File: config.mk
export PLATFORM = ihp-sg13g2
export DESIGN_NAME = elevator_scan_controller_flat
export DESIGN_NICKNAME = d
export VERILOG_FILES = /design/src/rtl/elevator_scan_controller_if.sv /design/src/rtl/elevator_scan_controller.sv /design/src/flat_wrapper.sv
export SDC_FILE = /design/constraint.sdc
export NUM_CORES = 1
export LEC_CHECK = 0
export CAP_MARGIN = 10
export CORE_AREA = 18 18 81 84
export CTS_CLUSTER_SIZE = 6
export DETAILED_ROUTE_END_ITERATION = 8
export DIE_AREA = 0 0 99 102
export DONT_BUFFER_PORTS = 1
export GPL_TIMING_DRIVEN = 0
export PLACE_DENSITY_LB_ADDON = 0.15
export SYNTH_ARGS = -nofsm -noshare
export SYNTH_HDL_FRONTEND = slang
export SYNTH_SLANG_ARGS = --single-unit
File: constraint.sdc
create_clock -name clk -period 1.7 [get_ports clk]
set_input_delay 0.085 -clock clk [delete_from_list [all_inputs] [get_ports clk]]
set_output_delay 0.085 -clock clk [all_outputs]
set_load 0.02 [all_outputs]
File: src/rtl/elevator_scan_controller_if.sv
// Elevator controller front-end bundle: call/safety inputs and car status.
// master drives calls/safety and reads status; slave is the controller.
interface elevator_scan_controller_if #(
   parameter int NUM_FLOORS = 3,
   parameter int FLOOR_W    = 2
);
   logic [NUM_FLOORS-1:0] call_req;
   logic                  sos_mode;
   logic                  weight_limit_exceeded;
   logic [NUM_FLOORS-1:0] pending;
   logic [NUM_FLOORS-1:0] floor_onehot;
   logic [FLOOR_W-1:0]    floor_idx;
   logic                  door;
   logic                  moving;
   logic                  dir_up;

   modport master (
      output call_req, sos_mode, weight_limit_exceeded,
      input  pending, floor_onehot, floor_idx,
      input  door, moving, dir_up
   );

   modport slave (
      input  call_req, sos_mode, weight_limit_exceeded,
      output pending, floor_onehot, floor_idx,
      output door, moving, dir_up
   );
endinterface

File: src/rtl/elevator_scan_controller.sv
// N-floor SCAN elevator controller: latched calls, direction register, door/move timing.
// Ports: clk, reset (sync, active-high), bus (slave: calls/safety in, car status out).
module elevator_scan_controller #(
   parameter int NUM_FLOORS = 3,
   parameter int FLOOR_W    = 2,
   parameter int DOOR_TICKS = 2,
   parameter int MOVE_TICKS = 5
) (
   input  logic clk,
   input  logic reset,
   elevator_scan_controller_if.slave bus
);
   localparam int TMAX = (DOOR_TICKS > MOVE_TICKS) ? DOOR_TICKS : MOVE_TICKS;
   localparam int TW   = (TMAX > 1) ? $clog2(TMAX) : 1;
   localparam logic [TW-1:0]      DOOR_LAST = TW'(DOOR_TICKS - 1);
   localparam logic [TW-1:0]      MOVE_LAST = TW'(MOVE_TICKS - 1);
   localparam logic [FLOOR_W-1:0] TOP       = FLOOR_W'(NUM_FLOORS - 1);
   localparam logic [NUM_FLOORS-1:0] ONE    = NUM_FLOORS'(1);

   typedef enum logic [1:0] {IDLE, DEPART, MOVING, DWELL} state_t;

   state_t                state_q;
   logic [TW-1:0]         timer_q;
   logic [FLOOR_W-1:0]    floor_q;
   logic [NUM_FLOORS-1:0] pending_q, pending_d;
   logic                  door_q, moving_q, dir_up_q;

   logic [NUM_FLOORS-1:0] here_oh, next_oh, above, below;
   logic [NUM_FLOORS-1:0] set_mask, clr_mask;
   logic [FLOOR_W-1:0]    next_floor;
   logic ahead_up, ahead_dn, open_here, here_call, arrive;

   always_comb begin
      here_oh  = ONE << floor_q;
      // Floors strictly below are the bits under the one-hot position.
      below    = here_oh - ONE;
      above    = ~(below | here_oh);
      ahead_up = |(pending_q & above);
      ahead_dn = |(pending_q & below);

      open_here = (state_q == IDLE) || (state_q == DWELL);
      here_call = |(bus.call_req & here_oh);
      // A call at the floor the door is open on is served by the open door.
      set_mask  = open_here ? (bus.call_req & ~here_oh) : bus.call_req;

      next_floor = floor_q;
      if (dir_up_q) begin
         if (floor_q != TOP) next_floor = floor_q + FLOOR_W'(1);
      end else begin
         if (floor_q != '0) next_floor = floor_q - FLOOR_W'(1);
      end
      next_oh = ONE << next_floor;

      arrive = (state_q == MOVING) && !bus.sos_mode &&
               (timer_q == MOVE_LAST) && |(pending_q & next_oh);

      clr_mask  = arrive ? next_oh : '0;
      // Clear wins over a same-cycle set of the same floor.
      pending_d = (pending_q | set_mask) & ~clr_mask;
   end

   always_ff @(posedge clk) begin
      if (reset) begin
         state_q   <= IDLE;
         timer_q   <= '0;
         floor_q   <= '0;
         pending_q <= '0;
         door_q    <= 1'b1;
         moving_q  <= 1'b0;
         dir_up_q  <= 1'b1;
      end else begin
         pending_q <= pending_d;
         unique case (state_q)
            IDLE: begin
               if (|pending_q && !bus.sos_mode) begin
                  // Keep heading up only if there is work above and
                  // either already going up or nothing below.
                  dir_up_q <= ahead_up && (dir_up_q || !ahead_dn);
                  state_q  <= DEPART;
                  timer_q  <= '0;
               end
            end
            DEPART: begin
               if (bus.weight_limit_exceeded || bus.sos_mode) begin
                  timer_q <= '0;
               end else if (timer_q == DOOR_LAST) begin
                  state_q  <= MOVING;
                  timer_q  <= '0;
                  door_q   <= 1'b0;
                  moving_q <= 1'b1;
               end else begin
                  timer_q <= timer_q + TW'(1);
               end
            end
            MOVING: begin
               if (!bus.sos_mode) begin
                  if (timer_q == MOVE_LAST) begin
                     floor_q <= next_floor;
                     timer_q <= '0;
                     if (arrive) begin
                        state_q  <= DWELL;
                        door_q   <= 1'b1;
                        moving_q <= 1'b0;
                     end
                  end else begin
                     timer_q <= timer_q + TW'(1);
                  end
               end
            end
            DWELL: begin
               if (bus.weight_limit_exceeded || bus.sos_mode || here_call) begin
                  timer_q <= '0;
               end else if (timer_q == DOOR_LAST) begin
                  timer_q <= '0;
                  if (dir_up_q ? ahead_up : ahead_dn) begin
                     state_q <= DEPART;
                  end else if (dir_up_q ? ahead_dn : ahead_up) begin
                     dir_up_q <= ~dir_up_q;
                     state_q  <= DEPART;
                  end else begin
                     state_q <= IDLE;
                  end
               end else begin
                  timer_q <= timer_q + TW'(1);
               end
            end
            default: state_q <= IDLE;
         endcase
      end
   end

   assign bus.pending      = pending_q;
   assign bus.floor_onehot = here_oh;
   assign bus.floor_idx    = floor_q;
   assign bus.door         = door_q;
   assign bus.moving       = moving_q;
   assign bus.dir_up       = dir_up_q;
endmodule

File: src/flat_wrapper.sv
// flat-port wrapper written by rule: the top's interface ports become plain ports
module elevator_scan_controller_flat 
#(
   parameter int NUM_FLOORS = 3,
   parameter int FLOOR_W    = 2,
   parameter int DOOR_TICKS = 2,
   parameter int MOVE_TICKS = 5
)
  (clk, reset, bus_call_req, bus_sos_mode, bus_weight_limit_exceeded, bus_pending, bus_floor_onehot, bus_floor_idx, bus_door, bus_moving, bus_dir_up);
  elevator_scan_controller_if #(.NUM_FLOORS(NUM_FLOORS), .FLOOR_W(FLOOR_W)) bus_i ();
  input  logic clk;
  input  logic reset;
  input wire logic [$bits(bus_i.call_req)-1:0] bus_call_req;
  input wire logic [$bits(bus_i.sos_mode)-1:0] bus_sos_mode;
  input wire logic [$bits(bus_i.weight_limit_exceeded)-1:0] bus_weight_limit_exceeded;
  output wire logic [$bits(bus_i.pending)-1:0] bus_pending;
  output wire logic [$bits(bus_i.floor_onehot)-1:0] bus_floor_onehot;
  output wire logic [$bits(bus_i.floor_idx)-1:0] bus_floor_idx;
  output wire logic [$bits(bus_i.door)-1:0] bus_door;
  output wire logic [$bits(bus_i.moving)-1:0] bus_moving;
  output wire logic [$bits(bus_i.dir_up)-1:0] bus_dir_up;
  assign bus_i.call_req = bus_call_req;
  assign bus_i.sos_mode = bus_sos_mode;
  assign bus_i.weight_limit_exceeded = bus_weight_limit_exceeded;
  assign bus_pending = bus_i.pending;
  assign bus_floor_onehot = bus_i.floor_onehot;
  assign bus_floor_idx = bus_i.floor_idx;
  assign bus_door = bus_i.door;
  assign bus_moving = bus_i.moving;
  assign bus_dir_up = bus_i.dir_up;
  elevator_scan_controller #(.NUM_FLOORS(NUM_FLOORS), .FLOOR_W(FLOOR_W), .DOOR_TICKS(DOOR_TICKS), .MOVE_TICKS(MOVE_TICKS)) u_core (.clk(clk), .reset(reset), .bus(bus_i));
endmodule
==> flow_summary.yaml, run 1 <==
run_status:
  outcome: "finished clean"
critical_path:
  worst-setup-path-type: "flip-flop to flip-flop"
  arrival_ns: 1.54
  setup.worst_path.start_class: "flip-flop"
  end_kind: "flip-flop"
  path_max_fanout: 8
  worstPathRequired_ns: 1.75
routing:
  drt_first_iter_violations: 65
  dr.max_layer_used: "Metal4"
  drtAntennaViolNets: 0
  wl_metal2_um: 2080
  metal4WireLength_um: 212
  viasPerCell: 6.42
  wl_per_cell_um: 24.1
  drc_errors: 0
  metal3_length_um: 1710
  totalWireLength_um: 4000
  firstDrtPassIters: 4
  vias: 1066
die:
  die_x_um: 99
  die_h_um: 102
  coreArea_um2: 4010
  std_cell_rows: 17
  initial_core_util_pct: 48.5
  io_pins: 18
  die_area_um2: 10100
  nWellTaps: 0
clock_network:
  root_buffer: "buf_2"
  tritoncts: "done"
  clock_latency_ns: 0.19
  cts_buffers: 3
  cts_buffer_depth: 2
  clk_pin_slew_ns: 0.09
  cts-htree-levels: 1
  cts.sinks: 13
layout:
  multi_input_area_um2: 1120
  num-fill-cells: 249
  layout.cells.most_common: "o21ai_1"
  post-route-util_pct: 53.2
  diodes: 0
  layout-drive-gt1-share_pct: 11.4
  regArea_um2: 639
  nets: 174
  final_cell_mix: "o21ai_1 (15), a21oi_1 (14), tiehi (13), inv_1 (12), dfrbpq_1 (12)"
  syn2layout_area_growth_pct: 9.70
sta:
  worst_pin_slew_ns: 0.267
  finalCritPeriodShare_pct: 88.2
  setup-tns-final_ns: 0
  hold_ws_ns: 0.0212
  rsz0062_at_grt: "no"
  setup_viol: 0
  drv_fanout: 0
  period_needed_ns: 1.50
  finalClockSkew_ns: 0.0112
  finalHoldViolCount: 0
  fmax_mhz: 667
  finalMaxSlewViolations: 0
  maxSlewHeadroom_pct: 89.4
grt:
  grtUsageTotal_pct: 5.83
  grt_start_max_net_pins: 9
  grt_pass1_vias: 1079
  grt_overflow: 0
  antenna_found_initial: 0
  grt_pass1_wl_um: 6530
min_path:
  holdCritPathClass: "input pin to flip-flop"
synthesis:
  syn_inst: 141
  yosys_warnings: 1
  syn_avg_cell_area_um2: 13.8
  synthFlopType: "dfrbpq_1"
  synth.cell_area_um2: 1950
  synth-seq-cells: 13
  synth.yosys.seq_area_share_pct: 32.7
  ys_types: 32
place:
  place_hpwl_um: 3150
  portBuffers: 0
  place.gp.congestion: 0.448
run:
  drv_cap: 0
power:
  leakagePower_nw: 123
  finalPower_mw: 0.664
  ir_worst_vdd_v: 0.00206
  powerDensity_nw_per_um2: 311
[layout make-up]
type                       instances  area share, %
clock inverter                     1          0.255
timing repair buffer               9           3.15
clock buffer                       3           1.28
multi-input combinational        106           52.6
buffer                             9           5.19
tie                               13           4.42
inverter                          12           3.15
sequential                        13           29.9
[cells in the mapped netlist (all sizes together) (2+ instances only)]
cell    instances  area share (%)
or3             3             2.0
nand3b          2             1.3
mux2            9             8.4
and2            5             2.4
buf             9             5.7
nor3            8             4.1
nand2b          7             3.5
o21ai          15             7.0
nor2           11             4.1
a221oi          7             5.2
dfrbpq         13              33
nor2b           3             1.4
a21oi          15             7.3
nand2           6             2.2
a21o            5             3.4
or2             5             2.3
inv            12             3.5
[metal layers]
layer / vias up / GRT usage, %
Metal3: 42 / 9.14
Metal5: - / 0
Metal4: 0 / 0
Metal1: 539 / -
Metal2: 485 / 14.7
[logic make-up (layout without fill, tap and decap cells)]
kind of cell / after synthesis / count (layout) / share of synthesized area (%)
buf+inv: 21 / 34 / 9.14
simple gates: 54 / 54 / 25.7
mux: 9 / 9 / 8.40
flops: 13 / 13 / 32.7
compound gates: 42 / 42 / 22.9
other cells: 1 / 13 / 0.373
xor+xnor: 1 / 1 / 0.746
[through the flow]
stage / setup WS, ns / area (um^2) / cells
2_1_floorplan: 0.613 / 2030 / 153
3_3_place_gp: 0.445 / 2030 / 153
3_5_place_dp: 0.134 / 2100 / 162
4_1_cts: 0.0949 / 2130 / 166
5_1_grt: 0.0483 / 2130 / 166
6_report: 0.201 / 2130 / 166
[report_power, final]
group	switching, mW	internal (mW)	total [mW]
sequential	0.0132	0.418	0.431
clock	0.0718	0.0376	0.110
combinational	0.0707	0.0523	0.123
total	0.156	0.508	0.664
[worst max-delay path, stage by stage, from the launching register on]
cell and delay [ns]:
dfrbpq_2 0.25, buf_8 0.09, buf_1 0.16, buf_4 0.15, buf_2 0.12, nand2b_1 0.11, a21oi_1 0.08, a221oi_1 0.16
o21ai_1 0.09, nor3_1 0.14
[registers in the layout (all words and copies together) (netlist names)]
name and count:
u_core.bus.pending 3, u_core.bus.floor_idx 2, u_core.timer_q 3, u_core.state_q 2, u_core.bus.moving 1, u_core.bus.dir_up 1
u_core.bus.door 1
[timing repair]
action / 4_1_cts / 5_1_grt
resized for setup: 0 / 2
hold endpoints to repair: 0 / 0
hold buffers: 0 / 0
setup buffers: 0 / 0
setup endpoints to repair: 0 / 1
[worst paths after layout]
check / startpoint / end / slack (ns) / cells after the start
hold / removal: reset / u_core.bus.door$_SDFFE_PP1P_ / 0.02 / 1
setup / recovery: u_core.bus.floor_idx[0]$_SDFFE_PP0P_ / u_core.state_q[0]$_SDFFE_PP0P_ / 0.20 / 9
setup reg to reg: u_core.bus.floor_idx[0]$_SDFFE_PP0P_ / u_core.state_q[0]$_SDFFE_PP0P_ / 0.20 / 9
hold reg to reg: u_core.bus.moving$_SDFFE_PP0P_ / u_core.bus.moving$_SDFFE_PP0P_ / 0.37 / 2
(Power assumes the default switching activity.)
==> run 2, diff against run 1 <==
--- a/config.mk
+++ b/config.mk
@@ -7,6 +7,7 @@
 export LEC_CHECK = 0
 export CAP_MARGIN = 10
 export CORE_AREA = 18 18 81 84
+export CTS_BUF_LIST = sg13g2_buf_8
 export CTS_CLUSTER_SIZE = 6
 export DETAILED_ROUTE_END_ITERATION = 8
 export DIE_AREA = 0 0 99 102
==> flow_summary.yaml, run 2 (same netlist as run 1, synthesis figures left out) <==
layout:
  final_cell_mix: "o21ai_1 (15), a21oi_1 (14), dfrbpq_1 (13), tiehi (13), inv_1 (12)"
  layout.cells.most_common: "o21ai_1"
  layout-drive-gt1-share_pct: 11.4
  nets: 174
  multi_input_area_um2: 1120
  syn2layout_area_growth_pct: 11.9
  regArea_um2: 637
  instances_no_fill: 166
  num-fill-cells: 242
  diodes: 0
grt:
  grtUsageTotal_pct: 5.92
  antenna_found_initial: 0
  grt_start_max_net_pins: 9
  grt_busiest_layer: "Metal2"
  grt_overflow: 0
  grt_pass1_vias: 1075
  grtUsagemetal4_pct: 0
  grt_pass1_wl_um: 6570
  grt_use_metal3_pct: 9.07
  use_metal2_pct: 15.2
routing:
  firstDrtPassIters: 4
  drc_errors: 0
  totalWireLength_um: 4020
  drtAntennaViolNets: 0
  viasPerCell: 6.45
  wl_per_cell_um: 24.2
  drt_first_iter_violations: 90
  vias: 1071
clock_network:
  cts_buffers: 3
  cts.sinks: 13
  clock_latency_ns: 0.13
  clk_pin_slew_ns: 0.03
  post-cts-setup-buffers: 0
  cts_resized: 0
  root_buffer: "buf_8"
  postCtsHoldBufs: 0
  cts-htree-levels: 1
  cts_buffer_depth: 2
  tritoncts: "done"
die:
  std_cell_rows: 17
  die_h_um: 102
  die_x_um: 99
  io_pins: 18
  coreArea_um2: 4010
  nWellTaps: 0
  initial_core_util_pct: 48.5
  die_area_um2: 10100
sta:
  setup-tns-final_ns: 0
  fmax_mhz: 668
  worst_pin_slew_ns: 0.267
  finalHoldViolCount: 0
  hold_ws_ns: 0.0725
  drv_fanout: 0
  period_needed_ns: 1.50
  finalMaxSlewViolations: 0
  maxSlewHeadroom_pct: 89.4
  setup_viol: 0
  finalCritPeriodShare_pct: 88.0
  rsz0062_at_grt: "no"
  finalClockSkew_ns: 0.00301
critical_path:
  setup.worst_path.start_class: "flip-flop"
  worstPathRequired_ns: 1.69
  end_kind: "flip-flop"
  arrival_ns: 1.48
  path_max_fanout: 8
  worst-setup-path-type: "flip-flop to flip-flop"
  r2r_setup_slack_ns: 0.20
  r2r.worst_path.cells: 9
power:
  leakagePower_nw: 123
  finalPower_mw: 0.775
  powerDensity_nw_per_um2: 356
  ir_worst_vdd_v: 0.00421
place:
  place_hpwl_um: 3150
  place_inst: 162
  portBuffers: 0
  place.gp.congestion: 0.448
run_status:
  outcome: "finished clean"
min_path:
  hold-path-cell-count: 1
  holdCritPathClass: "input pin to flip-flop"
run:
  drv_cap: 0
==> run 2: worst max-delay path, cell delays in order, from the launching register on <==
cell and delay (ns):
dfrbpq_1 0.25, buf_8 0.11, buf_2 0.12, buf_4 0.12, buf_2 0.12, nand2b_1 0.11
a21oi_1 0.08, a221oi_1 0.21, o21ai_1 0.10, nor3_1 0.14
==> run 2: path summary, 6_finish.rpt <==
| check | from | endpoint |
|---|---|---|
| max | u_core.bus.floor_idx[0]$_SDFFE_PP0P_ | u_core.state_q[0]$_SDFFE_PP0P_ |
| min | reset | u_core.bus.door$_SDFFE_PP1P_ |
| max reg2reg | u_core.bus.floor_idx[0]$_SDFFE_PP0P_ | u_core.state_q[0]$_SDFFE_PP0P_ |
| min reg2reg | u_core.bus.moving$_SDFFE_PP0P_ | u_core.bus.moving$_SDFFE_PP0P_ |
==> run 2: final cells by class <==
| class | instances | share of cell area [%] |
|---|---|---|
| buffer | 9 | 5.08 |
| clock buffer | 3 | 3.25 |
| clock inverter | 1 | 0.250 |
| inverter | 12 | 3.08 |
| multi-input combinational | 106 | 51.6 |
| sequential | 13 | 29.2 |
| tie | 13 | 4.33 |
| timing repair buffer | 9 | 3.17 |
==> run 2: layer usage <==
layer / wire length [um] / up-vias
Metal1: - / 542
Metal4: 227 / 0
Metal3: 1680 / 50
Metal5: 0 / -
Metal2: 2110 / 479
==> run 2: stage by stage <==
stage	setup slack (ns)	instance area [um^2]	util, %
CTS	0.0708	2170	54.2
finish	0.204	2180	54.3
floorplan	0.613	2030	-
global route	0.0451	2180	54.3
global placement	0.445	2030	50.7
detailed placement	0.134	2100	52.3
==> run 2: where the power goes <==
| part | switching (mW) | internal, mW |
|---|---|---|
| registers | 0.0130 | 0.424 |
| logic | 0.0705 | 0.0523 |
| clock network | 0.0826 | 0.132 |
| total | 0.166 | 0.609 |
==> run 3, diff against run 2 <==
==> constraint.sdc (replaced) <==
create_clock -name clk -period 1.8 [get_ports clk]
set_input_delay 0.09 -clock clk [delete_from_list [all_inputs] [get_ports clk]]
set_output_delay 0.09 -clock clk [all_outputs]
set_load 0.02 [all_outputs]
==> flow_summary.yaml, run 3 (same netlist as run 1, synthesis figures left out) <==
die:
  io_pins: 18
  die_x_um: 99
  nWellTaps: 0
  std_cell_rows: 17
  coreArea_um2: 4010
  die_h_um: 102
  initial_core_util_pct: 48.5
  die_area_um2: 10100
sta:
  finalHoldViolCount: 0
  hold_ws_ns: 0.0778
  period_needed_ns: 1.61
  worst_pin_slew_ns: 0.271
  setup-tns-final_ns: 0
  finalClockSkew_ns: 0.00371
  finalCritPeriodShare_pct: 89.5
  drv_fanout: 0
  finalMaxSlewViolations: 0
  rsz0062_at_grt: "no"
  fmax_mhz: 621
  setup_viol: 0
  maxSlewHeadroom_pct: 89.2
routing:
  drtAntennaViolNets: 0
  metal4WireLength_um: 270
  wl_per_cell_um: 23.9
  totalWireLength_um: 3970
  metal3_length_um: 1650
  viasPerCell: 6.40
  firstDrtPassIters: 4
  wl_metal2_um: 2050
  drc_errors: 0
  drt_first_iter_violations: 80
  vias: 1063
critical_path:
  end_kind: "flip-flop"
  worst-setup-path-type: "flip-flop to flip-flop"
  worstPathRequired_ns: 1.79
  arrival_ns: 1.60
  setup.worst_path.start_class: "flip-flop"
  path_max_fanout: 8
  startpoint: "u_core.bus.floor_idx[0]$_SDFFE_PP0P_"
  r2r-start: "u_core.bus.floor_idx[0]$_SDFFE_PP0P_"
layout:
  layout-drive-gt1-share_pct: 10.2
  syn2layout_area_growth_pct: 11.8
  final_cell_mix: "o21ai_1 (15), a21oi_1 (14), dfrbpq_1 (13), tiehi (13), inv_1 (12)"
  layout.cells.most_common: "o21ai_1"
  instances_no_fill: 166
  fin_area_um2: 2170
  nets: 174
  num-fill-cells: 241
  diodes: 0
place:
  portBuffers: 0
  place_hpwl_um: 3150
  place.gp.congestion: 0.448
  dpl_cell_area_um2: 2100
  place_inst: 162
min_path:
  holdCritPathClass: "input pin to flip-flop"
  worstHoldStart: "reset"
run:
  drv_cap: 0
clock_network:
  cts-htree-levels: 1
  root_buffer: "buf_8"
  cts.sinks: 13
  clock_latency_ns: 0.13
  tritoncts: "done"
  clk_pin_slew_ns: 0.03
  cts_buffer_depth: 2
  postCtsHoldBufs: 0
  cts_buffers: 3
  post-cts-setup-buffers: 0
  cts_resized: 0
run_status:
  outcome: "finished clean"
grt:
  grt_start_max_net_pins: 9
  grt_pass1_wl_um: 6570
  grt_pass1_vias: 1075
  grt_overflow: 0
  antenna_found_initial: 0
  grtUsageTotal_pct: 5.92
power:
  ir_worst_vdd_v: 0.00397
  powerDensity_nw_per_um2: 337
  leakagePower_nw: 124
## run 3: area by class of cell
| class | count | area, um^2 | share of cell area [%] |
|---|---|---|---|
| multi-input combinational | 106 | 1120 | 51.7 |
| tie | 13 | 94.3 | 4.34 |
| inverter | 12 | 67.1 | 3.09 |
| clock inverter | 1 | 5.44 | 0.250 |
| clock buffer | 3 | 70.8 | 3.26 |
| buffer | 9 | 111 | 5.09 |
| sequential | 13 | 637 | 29.3 |
| timing repair buffer | 9 | 65.3 | 3.01 |
## run 3: path summary, 6_finish.rpt
| check | end | slack, ns | cells past startpoint |
|---|---|---|---|
| hold / removal | u_core.bus.door$_SDFFE_PP1P_ | 0.08 | 1 |
| hold reg to reg | u_core.bus.moving$_SDFFE_PP0P_ | 0.35 | 2 |
| setup / recovery | u_core.state_q[0]$_SDFFE_PP0P_ | 0.19 | 9 |
| setup reg to reg | u_core.state_q[0]$_SDFFE_PP0P_ | 0.19 | 9 |
## run 3: worst max-delay path, cell delays in order (launching register included)
cell	delay [ns]
dfrbpq_1	0.25
buf_8	0.11
buf_1	0.16
buf_4	0.15
buf_1	0.16
nand2b_1	0.13
a21oi_1	0.08
a221oi_1	0.18
o21ai_1	0.10
nor3_1	0.14
## run 3: power by group
part           internal (mW)  total, mW  switching (mW)
Clock                  0.125      0.203          0.0782
Combinational         0.0494      0.115          0.0657
Sequential             0.401      0.413          0.0125
## run 3: layer usage
layer | vias up | GRT usage [%] | part of all wire, %
Metal5 | - | 0 | 0
Metal4 | 0 | 0 | 6.8
Metal3 | 51 | 9.07 | 42
Metal2 | 471 | 15.2 | 52
Metal1 | 541 | - | -
## run 3: per-stage QoR
stage | util, % | worst slack [ns] | power, mW
floorplan | - | 0.713 | 0.502
global placement | 50.7 | 0.545 | 0.522
detailed placement | 52.3 | 0.234 | 0.530
CTS | 54.2 | 0.171 | 0.734
global route | 54.2 | 0.00561 | 0.767
finish | 54.2 | 0.189 | 0.732
